File: config.mk
export PLATFORM = ihp-sg13g2
export DESIGN_NAME = data_arith_narrow
export DESIGN_NICKNAME = d
export VERILOG_FILES = /design/src/rtl/data_arith_narrow.sv
export SDC_FILE = /design/constraint.sdc
export NUM_CORES = 1
export LEC_CHECK = 0
export BUFFER_PORTS_ARGS = -buffer_cell sg13g2_buf_2
export CAP_MARGIN = 20
export CORE_MARGIN = 20
export CORE_UTILIZATION = 50
export CTS_BUF_LIST = sg13g2_buf_16
export DETAILED_ROUTE_END_ITERATION = 10
export PLACE_DENSITY = 0.8
export SYNTH_ARGS = -nofsm -noshare
export SYNTH_HDL_FRONTEND = slang
export SYNTH_SLANG_ARGS = --single-unit
File: constraint.sdc
create_clock -name clk -period 1.27 [get_ports clk]
set_clock_uncertainty 0.2 [all_clocks]
set_input_delay 0.381 -clock clk [delete_from_list [all_inputs] [get_ports clk]]
set_output_delay 0.381 -clock clk [all_outputs]
set_load 0.05 [all_outputs]
File: src/rtl/data_arith_narrow.sv
`default_nettype none
// ============================================================================
// Module   : data_arith_narrow
// Purpose  : Pipelined multi-lane signed/unsigned width reducer with
//            saturate-or-wrap handling, overflow flags and status counters.
// Revision : 1.0 - initial release
// ============================================================================
module data_arith_narrow #(
    parameter int IN_W     = 8,
    parameter int OUT_W    = 4,
    parameter int LANES    = 2,
    parameter int STAGES   = 2,
    parameter int SATURATE = 1,
    parameter int CNT_W    = 4
) (
    input  logic                         clk,
    input  logic                         rst,
    input  logic [LANES-1:0][IN_W-1:0]   in,
    input  logic                         in_valid,
    input  logic                         sign,
    output logic [LANES-1:0][OUT_W-1:0]  out,
    output logic                         out_valid,
    output logic [LANES-1:0]             ovf,
    output logic                         ovf_sticky,
    output logic [LANES-1:0][CNT_W-1:0]  ovf_count
);

    localparam logic [OUT_W-1:0] c_umax = {OUT_W{1'b1}};
    localparam logic [OUT_W-1:0] c_smax = c_umax >> 1;
    localparam logic [OUT_W-1:0] c_smin = ~c_smax;
    localparam logic [CNT_W-1:0] c_cmax = {CNT_W{1'b1}};

    logic [LANES-1:0][OUT_W-1:0]              w_out;
    logic [LANES-1:0]                         w_ovf;

    logic [STAGES-1:0]                        r_valid;
    logic [STAGES-1:0][LANES-1:0][OUT_W-1:0]  r_out;
    logic [STAGES-1:0][LANES-1:0]             r_ovf;
    logic                                     r_sticky;

    for (genvar i = 0; i < LANES; i++) begin : g_lane
        logic [IN_W-OUT_W:0]   w_hi_s;
        logic [IN_W-OUT_W-1:0] w_hi_u;
        logic                  w_in_rng;
        logic                  w_neg;
        logic [CNT_W-1:0]      r_cnt;

        // Signed range holds when the discarded bits plus the new sign bit all agree.
        assign w_hi_s   = in[i][IN_W-1:OUT_W-1];
        assign w_hi_u   = in[i][IN_W-1:OUT_W];
        assign w_neg    = in[i][IN_W-1];
        assign w_in_rng = sign ? ((w_hi_s == '0) || (w_hi_s == '1)) : (w_hi_u == '0);

        assign w_ovf[i] = ~w_in_rng;
        assign w_out[i] = (w_in_rng || (SATURATE == 0)) ? in[i][OUT_W-1:0] :
                          (!sign ? c_umax : (w_neg ? c_smin : c_smax));

        always_ff @(posedge clk) begin
            if (rst) begin
                r_cnt <= '0;
            end else if (out_valid && ovf[i] && (r_cnt != c_cmax)) begin
                r_cnt <= r_cnt + 1'b1;
            end
        end

        assign ovf_count[i] = r_cnt;
    end

    // Bubbles carry zeroed data so the outputs read 0 whenever out_valid is low.
    always_ff @(posedge clk) begin
        if (rst) begin
            r_valid <= '0;
            r_out   <= '0;
            r_ovf   <= '0;
        end else begin
            r_valid[0] <= in_valid;
            r_out[0]   <= in_valid ? w_out : '0;
            r_ovf[0]   <= in_valid ? w_ovf : '0;
            for (int s = 1; s < STAGES; s++) begin
                r_valid[s] <= r_valid[s-1];
                r_out[s]   <= r_out[s-1];
                r_ovf[s]   <= r_ovf[s-1];
            end
        end
    end

    always_ff @(posedge clk) begin
        if (rst) begin
            r_sticky <= 1'b0;
        end else if (out_valid && (|ovf)) begin
            r_sticky <= 1'b1;
        end
    end

    assign out        = r_out[STAGES-1];
    assign out_valid  = r_valid[STAGES-1];
    assign ovf        = r_ovf[STAGES-1];
    assign ovf_sticky = r_sticky;

endmodule
`default_nettype wire

Word level (Yosys, flattened, before mapping)
Cells that the tools add are included.
{"block": "classes", "n_lt_le_gt_ge": 0, "n_div": 0, "add_sub_neg": 2, "mul": 0, "bitwise": 3, "muxes": 8, "n_eq_ne": 4, "shift": 0, "n_reduce_logical": 13}
{"cell": "2-to-1 mux 4 bit", "n": 6}
{"cell": "== test 5 bit, second input constant", "n": 2}
{"cell": "logical NOT 5 bit", "n": 2}
{"cell": "adder 4 x 1 -> 4 bit, second input constant", "n": 2}
{"cell": "logical NOT 4 bit", "n": 2}
{"cell": "!= test 4 bit, second input constant", "n": 2}
{"cell": "logical AND 1 bit", "n": 5}
{"cell": "OR reduction 2 bit", "n": 2}
{"cell": "NOT 1 bit", "n": 3}
{"cell": "logical OR 1 bit", "n": 2}
{"cell": "2-to-1 mux 1 bit", "n": 2}
{"block": "word_totals", "latch_bits": 0, "mem_bits_ro": 0, "mem_bits_rw": 0, "memories": 0, "input_bits": 20, "regBits": 31, "out_inout_bits": 20}

Longest topological paths before layout
Gate-level depths: netlist of the first run.
{"block": "logic_depth", "depth_word": 4, "depth_mapped": 5, "ltp_nobuf": 3}

Worst setup path after synthesis of the first run
OpenSTA, ideal clock, no wires.
{"block": "synth_timing", "path_kind": "reg2reg", "start": "reg r_valid[1]", "end": "reg g_lane[0].r_cnt[3]", "arrival_ns": 0.816, "synth_period_minus_slack_ns": 1.132, "n_path_buf": 0, "required_time_ns": 0.954, "path_slack_ns": 0.138, "stages_incl_launch_ff": 4, "setup_ns": 0.116, "cell_sequence": "dfrbpq_1 > nand4_1 > o21ai_1 > and2_1"}
{"block": "synth_via", "elab_chain_cells": 2}
{"element": "start, declared", "line_no": "36", "text": "logic [STAGES-1:0] r_valid;"}
{"element": "start signal, assigned by index", "line_no": "80", "text": "r_valid[s] <= r_valid[s-1];"}
{"element": "logical AND 1 bit (2 in a row)", "line_no": "61", "text": "end else if (out_valid && ovf[i] && (r_cnt != c_cmax)) begin"}
{"element": "end signal, assigned", "line_no": "62", "text": "r_cnt <= r_cnt + 1'b1;"}
{"element": "end, declared", "line_no": "46", "text": "logic [CNT_W-1:0] r_cnt;"}
Every way passes these cells.
A chain may end at the register's enable or synchronous reset.

Final worst setup path of the first run
{"block": "layout_timing", "start": "reg r_valid[1]", "end": "out out_valid"}
{"element": "end, declared", "line_no": "22", "text": "output logic out_valid,"}
No word-level cell between the ends.

==> results of run 1 <==
[Yosys cell counts, types with 3 or more instances]
cell type / instances
nand3_1: 4
nor2b_1: 17
a21oi_1: 15
nor3_1: 8
and2_1: 3
o21ai_1: 10
inv_1: 10
buf_1: 11
a221oi_1: 4
dfrbpq_1: 31
nand2_1: 3
[power breakdown]
part           switching (mW)  internal [mW]  total, mW
combinational          0.0744         0.0425      0.117
sequential            0.00882           1.36       1.37
clock                   0.336           1.03       1.36
[layout make-up]
type,instances,area share [%]
clock inverter,1,0.1648
clock buffer,9,12.36
timing repair buffer,44,11.81
sequential,31,45.99
multi-input combinational,73,21.21
inverter,10,1.648
tie,31,6.813
[worst reg2reg max path: cells and delay by family, from the launching register on]
kind	cells	stage delay, ns
and+or+nand+nor	2	0.39
DFF	1	0.26
AOI/OAI and AO/OA	1	0.17
[flip-flops by register name (all words and copies together) (netlist names)]
signal / count
g_lane.r_cnt: 8
out: 8
ovf: 2
ovf_sticky: 1
r_out: 8
r_ovf: 2
r_valid: 2
[cells by family (layout without fill, tap and decap cells)]
logic type | count (synthesis) | in the layout | share of synthesized area (%)
other | 1 | 31 | 0.3037
buffers and inverters | 23 | 64 | 6.834
AOI/OAI and AO/OA | 31 | 31 | 12.98
and+or+nand+nor | 42 | 42 | 16.32
DFF | 31 | 31 | 63.55
[per-layer routing]
layer / GRT usage, % / routed length [um]
Metal4: 0 / 72
Metal2: 14.64 / 2430
Metal3: 7.674 / 1875
Metal5: 0 / 0
[final timing paths]
kind / startpoint / endpoint / slack, ns / cells after the start
max: r_valid[1]$_SDFF_PP0_ / out_valid / 0.08 / 1
max reg2reg: r_valid[1]$_SDFF_PP0_ / g_lane[1].r_cnt[3]$_SDFFE_PP0P_ / 0.13 / 3
min reg2reg: r_out[6]$_SDFF_PP0_ / out[6]$_SDFF_PP0_ / 0.06 / 1
min: r_out[6]$_SDFF_PP0_ / out[6]$_SDFF_PP0_ / 0.06 / 1
[through the flow]
step / hold WS, ns / utilization (%) / power [mW]
4_1_cts: 0.06115 / 74.87 / 2.864
3_5_place_dp: 0.04993 / 65.49 / 1.493
3_3_place_gp: 0.04795 / 65.49 / 1.488
5_1_grt: 0.06598 / 74.87 / 2.921
2_1_floorplan: 0.04592 / - / 1.451
6_report: 0.05876 / 74.87 / 2.852
==> flow_metrics.env, run 1 <==
export IMPL_hold_viol=0
export IMPL_most_common_layout_cells="buf_2 (39), dfrbpq_1 (31), tiehi (31)"
export IMPL_grt_max_degree=9
export IMPL_peakVddDrop_mv=2.681
export IMPL_grt_overflow_total=0
export IMPL_design_area_um2=3302
export IMPL_post_route_worst_setup_slack_ns=0.08031
export IMPL_drt_initial_drc_count=82
export IMPL_worst_path_buf_inv=1
export IMPL_avgSynthCellArea_um2=18.67
export IMPL_finalCritPeriodShare_pct=93.68
export IMPL_io_buffers=39
export IMPL_post_place_ws_ns=0.04813
export IMPL_n_fill_cell=187
export IMPL_finalSetupTns_ns=0
export IMPL_vias=1079
export IMPL_area_growth_pct=38.19
export IMPL_status="finished, final reports clean"
export IMPL_clockBufferDepth=2
export IMPL_multi_input_area_um2=700.4
export IMPL_cts_hold_buf=0
export IMPL_viasPerCell=5.422
export IMPL_coreArea_um2=4411
export IMPL_post_cts_setup_buffer_count=0
export IMPL_routabilityCongestion=0.5534
export IMPL_yosysTopAreaCellShare_pct=63.55
export IMPL_ys_types=18
export IMPL_crit_path_max_incr_delay_ns=0.26
export IMPL_synth_top_area_cell="dfrbpq_1"
export IMPL_start_util_pct=54.18
export IMPL_drive_gt1_share_pct=24.12
export IMPL_cap_viol_max_count=0
export IMPL_antenna_left=0
export IMPL_cp_max_fo=8
export IMPL_required_ns=0.69
export IMPL_ys_warn_count=1
export IMPL_avgRoutedWirePerCell_um=22.00
export IMPL_antenna_found_initial=0
export IMPL_slew_viol_final=0
export IMPL_crit_path_start_kind="flop"
export IMPL_crit_chain="buf_2"
export IMPL_finalNonFillerCells=199
export IMPL_dpl_cell_area_um2=2889
export IMPL_critPathKind="reg -> out"
export IMPL_root_buffer="buf_16"
export IMPL_yosys_top_cells_area="dfrbpq_1 (64%), nor2b_1 (6.5%), a21oi_1 (5.7%)"
export IMPL_antenna_cells=0
export IMPL_worst_setup_path_end_kind="output port"
export IMPL_ys_flop_type="dfrbpq_1"
export IMPL_cp_arrival_ns=0.61
export IMPL_htreeDepth=3
export IMPL_rsz0062_at_grt="false"
export IMPL_cts_tree="built"
export IMPL_powerDensity_nw_per_um2=863.7
export IMPL_cts_inserted_buffers=9
export IMPL_clk_latency_ns=0.15
export IMPL_seqCellArea_um2=1519
export IMPL_clkTransAtPathRegs_ns=0.02
export IMPL_cts_sinks=31
export IMPL_grt_pass1_vias=1062
export IMPL_drtPass1Iterations=4
export IMPL_taps=0
export IMPL_die_w_um=109.1
export IMPL_drv_fanout=0
export IMPL_drt_total_wl_mm=4.378
export IMPL_netlist_area_um2=2390
export IMPL_crit_family="flip-flops"
export IMPL_crit_slowest_cell="dfrbpq_1"
export IMPL_dp_final_hpwl_mm=3.292
export IMPL_ys_seq_area_share_pct=63.55
export IMPL_route_detailed_drc=0
export IMPL_fmax_mhz=840.6
export IMPL_cts_resized=0
export IMPL_final_nets=220
export IMPL_tightest_slew_ns=0.2554
export IMPL_syn_inst=128
export IMPL_period_needed_ns=1.190
export IMPL_dp_cells=189
export IMPL_layout_commonest_cell="buf_2"
export IMPL_grt_usage_pct=5.353
export IMPL_power_leakage_nw=95.15
export IMPL_die_height_um=109.1
export IMPL_ioPinCount=40
export IMPL_fp_dieArea_um2=11910
export IMPL_synth_seq_cells=31
export IMPL_setup_viol=0
export IMPL_relSlewSlack_pct=89.81
export IMPL_grt_pass1_wl_mm=6.868
export IMPL_rows=17
export IMPL_min_path_type="reg -> reg"
No activity file was read; power rests on OpenSTA's default activity.
==> run 2, diff against run 1 <==
--- a/config.mk
+++ b/config.mk
@@ -11,7 +11,7 @@
 export CORE_UTILIZATION = 50
 export CTS_BUF_LIST = sg13g2_buf_16
 export DETAILED_ROUTE_END_ITERATION = 10
-export PLACE_DENSITY = 0.8
+export PLACE_DENSITY = 0.88
 export SYNTH_ARGS = -nofsm -noshare
 export SYNTH_HDL_FRONTEND = slang
 export SYNTH_SLANG_ARGS = --single-unit
==> constraint.sdc (replaced) <==
create_clock -name clk -period 1.38 [get_ports clk]
set_clock_uncertainty 0.2 [all_clocks]
set_input_delay 0.414 -clock clk [delete_from_list [all_inputs] [get_ports clk]]
set_output_delay 0.414 -clock clk [all_outputs]
set_load 0.05 [all_outputs]
==> flow_metrics.env, run 2 (synthesis gave the netlist of run 1 again) <==
export IMPL_ioPinCount=40
export IMPL_drt_initial_drc_count=89
export IMPL_dpl_cell_area_um2=2876
export IMPL_grt_usage_pct=5.576
export IMPL_setup_viol=0
export IMPL_p_int_mw=2.238
export IMPL_post_place_ws_ns=0.1482
export IMPL_drive_gt1_share_pct=24.87
export IMPL_clk_latency_ns=0.15
export IMPL_final_nets=218
export IMPL_start_util_pct=54.18
export IMPL_finalNonFillerCells=197
export IMPL_htreeDepth=3
export IMPL_cts_inserted_buffers=9
export IMPL_die_w_um=109.1
export IMPL_period_needed_ns=1.244
export IMPL_hold_slack_ns=0.05489
export IMPL_cts_sinks=31
export IMPL_grt_pass1_wl_mm=7.156
export IMPL_cp_max_fo=8
export IMPL_power_leakage_nw=97.76
export IMPL_post_cts_setup_buffer_count=0
export IMPL_post_route_worst_setup_slack_ns=0.1358
export IMPL_reg2reg_to="g_lane[0].r_cnt[3]$_SDFFE_PP0P_"
export IMPL_dp_cells=187
export IMPL_crit_start="r_valid[1]$_SDFF_PP0_"
export IMPL_io_buffers=39
export IMPL_critPathKind="reg -> out"
export IMPL_fmax_mhz=803.7
export IMPL_grt_overflow_total=0
export IMPL_design_area_um2=3290
export IMPL_crit_chain="buf_2"
export IMPL_relSlewSlack_pct=89.07
export IMPL_die_height_um=109.1
export IMPL_viasPerCell=5.350
export IMPL_cts_hold_buf=0
export IMPL_power_share_sequential_pct=48.1
export IMPL_crit_family="flip-flops"
export IMPL_cts_resized=0
export IMPL_rows=17
export IMPL_r2r_start="r_valid[1]$_SDFF_PP0_"
export IMPL_layout_commonest_cell="buf_2"
export IMPL_crit_slowest_cell="dfrbpq_1"
export IMPL_clockBufferDepth=2
export IMPL_grt_max_degree=9
export IMPL_root_buffer="buf_16"
export IMPL_drtPass1Iterations=4
export IMPL_avgRoutedWirePerCell_um=22.82
export IMPL_finalSetupTns_ns=0
export IMPL_tightest_slew_ns=0.2740
export IMPL_worst_setup_path_end_kind="output port"
export IMPL_most_common_layout_cells="buf_2 (40), dfrbpq_1 (31), tiehi (31)"
export IMPL_p_clk_share_pct=47.8
export IMPL_grt_pass1_vias=1140
export IMPL_critPathCapture="out_valid"
export IMPL_clkTransAtPathRegs_ns=0.02
export IMPL_slew_viol_final=0
export IMPL_drv_fanout=0
export IMPL_rsz0062_at_grt="false"
export IMPL_cap_viol_max_count=0
export IMPL_finalCritPeriodShare_pct=90.16
export IMPL_reg2reg_slack_ns=0.20
export IMPL_cp_arrival_ns=0.63
export IMPL_dp_final_hpwl_mm=3.487
export IMPL_crit_path_start_kind="flop"
export IMPL_antenna_found_initial=0
export IMPL_peakVddDrop_mv=9.965
export IMPL_p_sw_mw=0.3828
export IMPL_hold_viol=0
export IMPL_routabilityCongestion=0.5764
export IMPL_powerDensity_nw_per_um2=796.9
export IMPL_antenna_cells=0
export IMPL_netSwitchingFraction_pct=14.60
export IMPL_drt_total_wl_mm=4.496
export IMPL_coreArea_um2=4411
export IMPL_antenna_left=0
export IMPL_area_growth_pct=37.66
export IMPL_path_depth=1
export IMPL_fp_dieArea_um2=11910
export IMPL_worst_path_buf_inv=1
export IMPL_vias=1054
export IMPL_status="finished, final reports clean"
export IMPL_required_ns=0.77
export IMPL_reg2reg_depth=3
export IMPL_route_detailed_drc=0
export IMPL_crit_path_max_incr_delay_ns=0.27
export IMPL_pwr_share_comb_pct=4.1
export IMPL_min_path_type="reg -> reg"
export IMPL_taps=0
export IMPL_cts_tree="built"
==> run 2: cell count changes in the layout (fill, tap and decap cells not counted), sizes merged <==
cell / change
buf: -2
==> run 2: layer usage <==
metal / GRT usage (%) / wire length (um) / vias up
Metal2: 14.68 / 2506 / 455
Metal5: 0 / 1 / -
Metal4: 0.6400 / 198 / 2
Metal3: 7.942 / 1789 / 33
Metal1: - / - / 564
==> run 2: power groups by stage <==
stage	Sequential, mW	Clock (mW)	Combinational [mW]
floorplan	1.27	0	0.0653
global placement	1.27	0	0.100
detailed placement	1.27	0	0.104
CTS	1.26	1.26	0.105
global route	1.26	1.30	0.118
finish	1.26	1.25	0.107
==> run 2: through the flow <==
step	util [%]	power (mW)
after floorplan	-	1.336
after global placement	65.20	1.368
after detailed placement	65.20	1.374
after CTS	74.58	2.629
after global routing	74.58	2.681
final	74.58	2.621
==> run 2: final cells by class <==
cell class / count / area (um^2)
clock buffers: 9 / 408.2
clock inverters: 1 / 5.443
multi-input cells: 73 / 700.4
repair buffers: 42 / 377.4
tie cells: 31 / 225.0
inverters: 10 / 54.43
flip-flops and latches: 31 / 1519
fillers: 176 / 1121
==> run 2: how the worst min path moves through the flow <==
stage,startpoint,end,depth (start not counted)
after global routing,r_out[3]$_SDFF_PP0_,out[3]$_SDFF_PP0_,1
after floorplan,r_valid[0]$_SDFF_PP0_,r_valid[1]$_SDFF_PP0_,1
final,r_out[2]$_SDFF_PP0_,out[2]$_SDFF_PP0_,1
after CTS,r_out[2]$_SDFF_PP0_,out[2]$_SDFF_PP0_,1
after global placement,r_out[0]$_SDFF_PP0_,out[0]$_SDFF_PP0_,1
after detailed placement,r_out[2]$_SDFF_PP0_,out[2]$_SDFF_PP0_,1
==> run 3, diff against run 2 <==
--- a/config.mk
+++ b/config.mk
@@ -6,10 +6,8 @@
 export NUM_CORES = 1
 export LEC_CHECK = 0
 export BUFFER_PORTS_ARGS = -buffer_cell sg13g2_buf_2
-export CAP_MARGIN = 20
 export CORE_MARGIN = 20
 export CORE_UTILIZATION = 50
-export CTS_BUF_LIST = sg13g2_buf_16
 export DETAILED_ROUTE_END_ITERATION = 10
 export PLACE_DENSITY = 0.88
 export SYNTH_ARGS = -nofsm -noshare
==> flow_metrics.env, run 3 (synthesis gave the netlist of run 1 again) <==
export IMPL_status="finished, final reports clean"
export IMPL_grt_usage_pct=5.327
export IMPL_dr_wl_metal4_um=246
export IMPL_root_buffer="buf_2"
export IMPL_cts_inserted_buffers=9
export IMPL_setup_viol=0
export IMPL_worst_path_buf_inv=1
export IMPL_start_util_pct=54.18
export IMPL_grt_max_degree=9
export IMPL_total_power_mw=1.665
export IMPL_ioPinCount=40
export IMPL_antenna_left=0
export IMPL_crit_slowest_cell="dfrbpq_1"
export IMPL_finalSetupTns_ns=0
export IMPL_critPathKind="reg -> out"
export IMPL_grt_pass1_wl_mm=6.732
export IMPL_crit_start="r_valid[1]$_SDFF_PP0_"
export IMPL_rows=17
export IMPL_tightest_slew_ns=0.2191
export IMPL_clk_latency_ns=0.22
export IMPL_min_path_type="reg -> reg"
export IMPL_fmax_mhz=768.4
export IMPL_powerDensity_nw_per_um2=561.8
export IMPL_worst_setup_path_end_kind="output port"
export IMPL_drt_metal2_wl_mm=2.204
export IMPL_io_buffers=39
export IMPL_r2r_start="r_valid[1]$_SDFF_PP0_"
export IMPL_clockBufferDepth=2
export IMPL_drt_total_wl_mm=4.179
export IMPL_critPathCapture="out_valid"
export IMPL_rsz0062_at_grt="false"
export IMPL_drtPass1Iterations=4
export IMPL_reg2reg_slack_ns=0.25
export IMPL_crit_path_start_kind="flop"
export IMPL_die_height_um=109.1
export IMPL_path_depth=1
export IMPL_relSlewSlack_pct=91.26
export IMPL_drive_gt1_share_pct=24.87
export IMPL_period_needed_ns=1.301
export IMPL_area_growth_pct=23.99
export IMPL_slew_viol_final=0
export IMPL_fp_dieArea_um2=11910
export IMPL_die_w_um=109.1
export IMPL_drt_initial_drc_count=62
export IMPL_pwr_share_comb_pct=6.4
export IMPL_finalCritPeriodShare_pct=94.30
export IMPL_taps=0
export IMPL_peakVddDrop_mv=5.644
export IMPL_cp_arrival_ns=0.69
export IMPL_drv_fanout=0
export IMPL_highest_layer="Metal4"
export IMPL_p_sw_mw=0.2509
export IMPL_crit_path_max_incr_delay_ns=0.28
export IMPL_final_nets=218
export IMPL_p_clk_share_pct=18.4
export IMPL_routabilityCongestion=0.5764
export IMPL_viasPerCell=5.213
export IMPL_vias=1027
export IMPL_power_share_sequential_pct=75.3
export IMPL_reg2reg_depth=3
export IMPL_required_ns=0.77
export IMPL_post_cts_setup_buffer_count=0
export IMPL_reg2reg_to="g_lane[1].r_cnt[3]$_SDFFE_PP0P_"
export IMPL_cts_resized=0
export IMPL_antenna_cells=0
export IMPL_layout_commonest_cell="buf_2"
export IMPL_htreeDepth=3
export IMPL_p_int_mw=1.414
export IMPL_cap_viol_max_count=0
export IMPL_netSwitchingFraction_pct=15.07
export IMPL_dr_wl_metal3_mm=1.729
export IMPL_power_leakage_nw=105.5
export IMPL_dp_final_hpwl_mm=3.487
export IMPL_antenna_found_initial=0
export IMPL_cp_max_fo=8
export IMPL_crit_family="flip-flops"
export IMPL_cts_sinks=31
export IMPL_cts_hold_buf=0
export IMPL_avgRoutedWirePerCell_um=21.21
export IMPL_crit_chain="buf_2"
export IMPL_most_common_layout_cells="buf_2 (49), dfrbpq_1 (31), tiehi (31)"
export IMPL_coreArea_um2=4411
export IMPL_grt_pass1_vias=1094
export IMPL_clkTransAtPathRegs_ns=0.05
export IMPL_cts_tree="built"
export IMPL_route_detailed_drc=0
export IMPL_hold_viol=0
export IMPL_grt_overflow_total=0
==> run 3: area by class of cell <==
| class | instances | area (um^2) |
|---|---|---|
| clock buffers | 9 | 81.65 |
| multi-input cells | 73 | 700.4 |
| repair buffers | 42 | 377.4 |
| tie cells | 31 | 225.0 |
| fillers | 213 | 1448 |
| inverters | 10 | 54.43 |
| clock inverters | 1 | 5.443 |
| flip-flops and latches | 31 | 1519 |
==> run 3: worst register-to-register path, stage delays in order, from the launching register on <==
cell,delay (ns)
dfrbpq_1,0.28
nand4_1,0.25
o21ai_1,0.17
and2_1,0.12
==> run 3: power by group through the flow <==
stage                     clock (mW)  combinational, mW  sequential (mW)
final                          0.306              0.106             1.25
after global routing           0.349              0.117             1.25
after CTS                      0.316              0.105             1.25
after detailed placement           0              0.104             1.27
after global placement             0              0.100             1.27
after floorplan                    0             0.0653             1.27
==> run 3: layer usage <==
layer | global-route usage (%) | up-vias
Metal1 | - | 560
Metal2 | 13.92 | 430
Metal3 | 7.793 | 37
Metal4 | 0.4400 | 0
Metal5 | 0 | -
==> run 3: worst min path at each step <==
stage                          start                    end  depth (start not counted)
2_1_floorplan  r_valid[0]$_SDFF_PP0_  r_valid[1]$_SDFF_PP0_                          1
3_3_place_gp     r_out[0]$_SDFF_PP0_      out[0]$_SDFF_PP0_                          1
3_5_place_dp     r_out[2]$_SDFF_PP0_      out[2]$_SDFF_PP0_                          1
4_1_cts          r_out[2]$_SDFF_PP0_      out[2]$_SDFF_PP0_                          1
5_1_grt          r_out[3]$_SDFF_PP0_      out[3]$_SDFF_PP0_                          1
6_report         r_out[2]$_SDFF_PP0_      out[2]$_SDFF_PP0_                          1
==> run 3: stage by stage <==
stage	setup WS (ns)	instance area (um^2)	hold WS (ns)	cells	utilization, %
2_1_floorplan	0.2482	2607	0.04592	158	-
3_3_place_gp	0.1809	2876	0.05018	187	65.20
3_5_place_dp	0.1482	2876	0.05036	187	65.20
4_1_cts	0.05998	2963	0.05769	197	67.17
5_1_grt	0.005428	2963	0.06194	197	67.17
6_report	0.07860	2963	0.05489	197	67.17
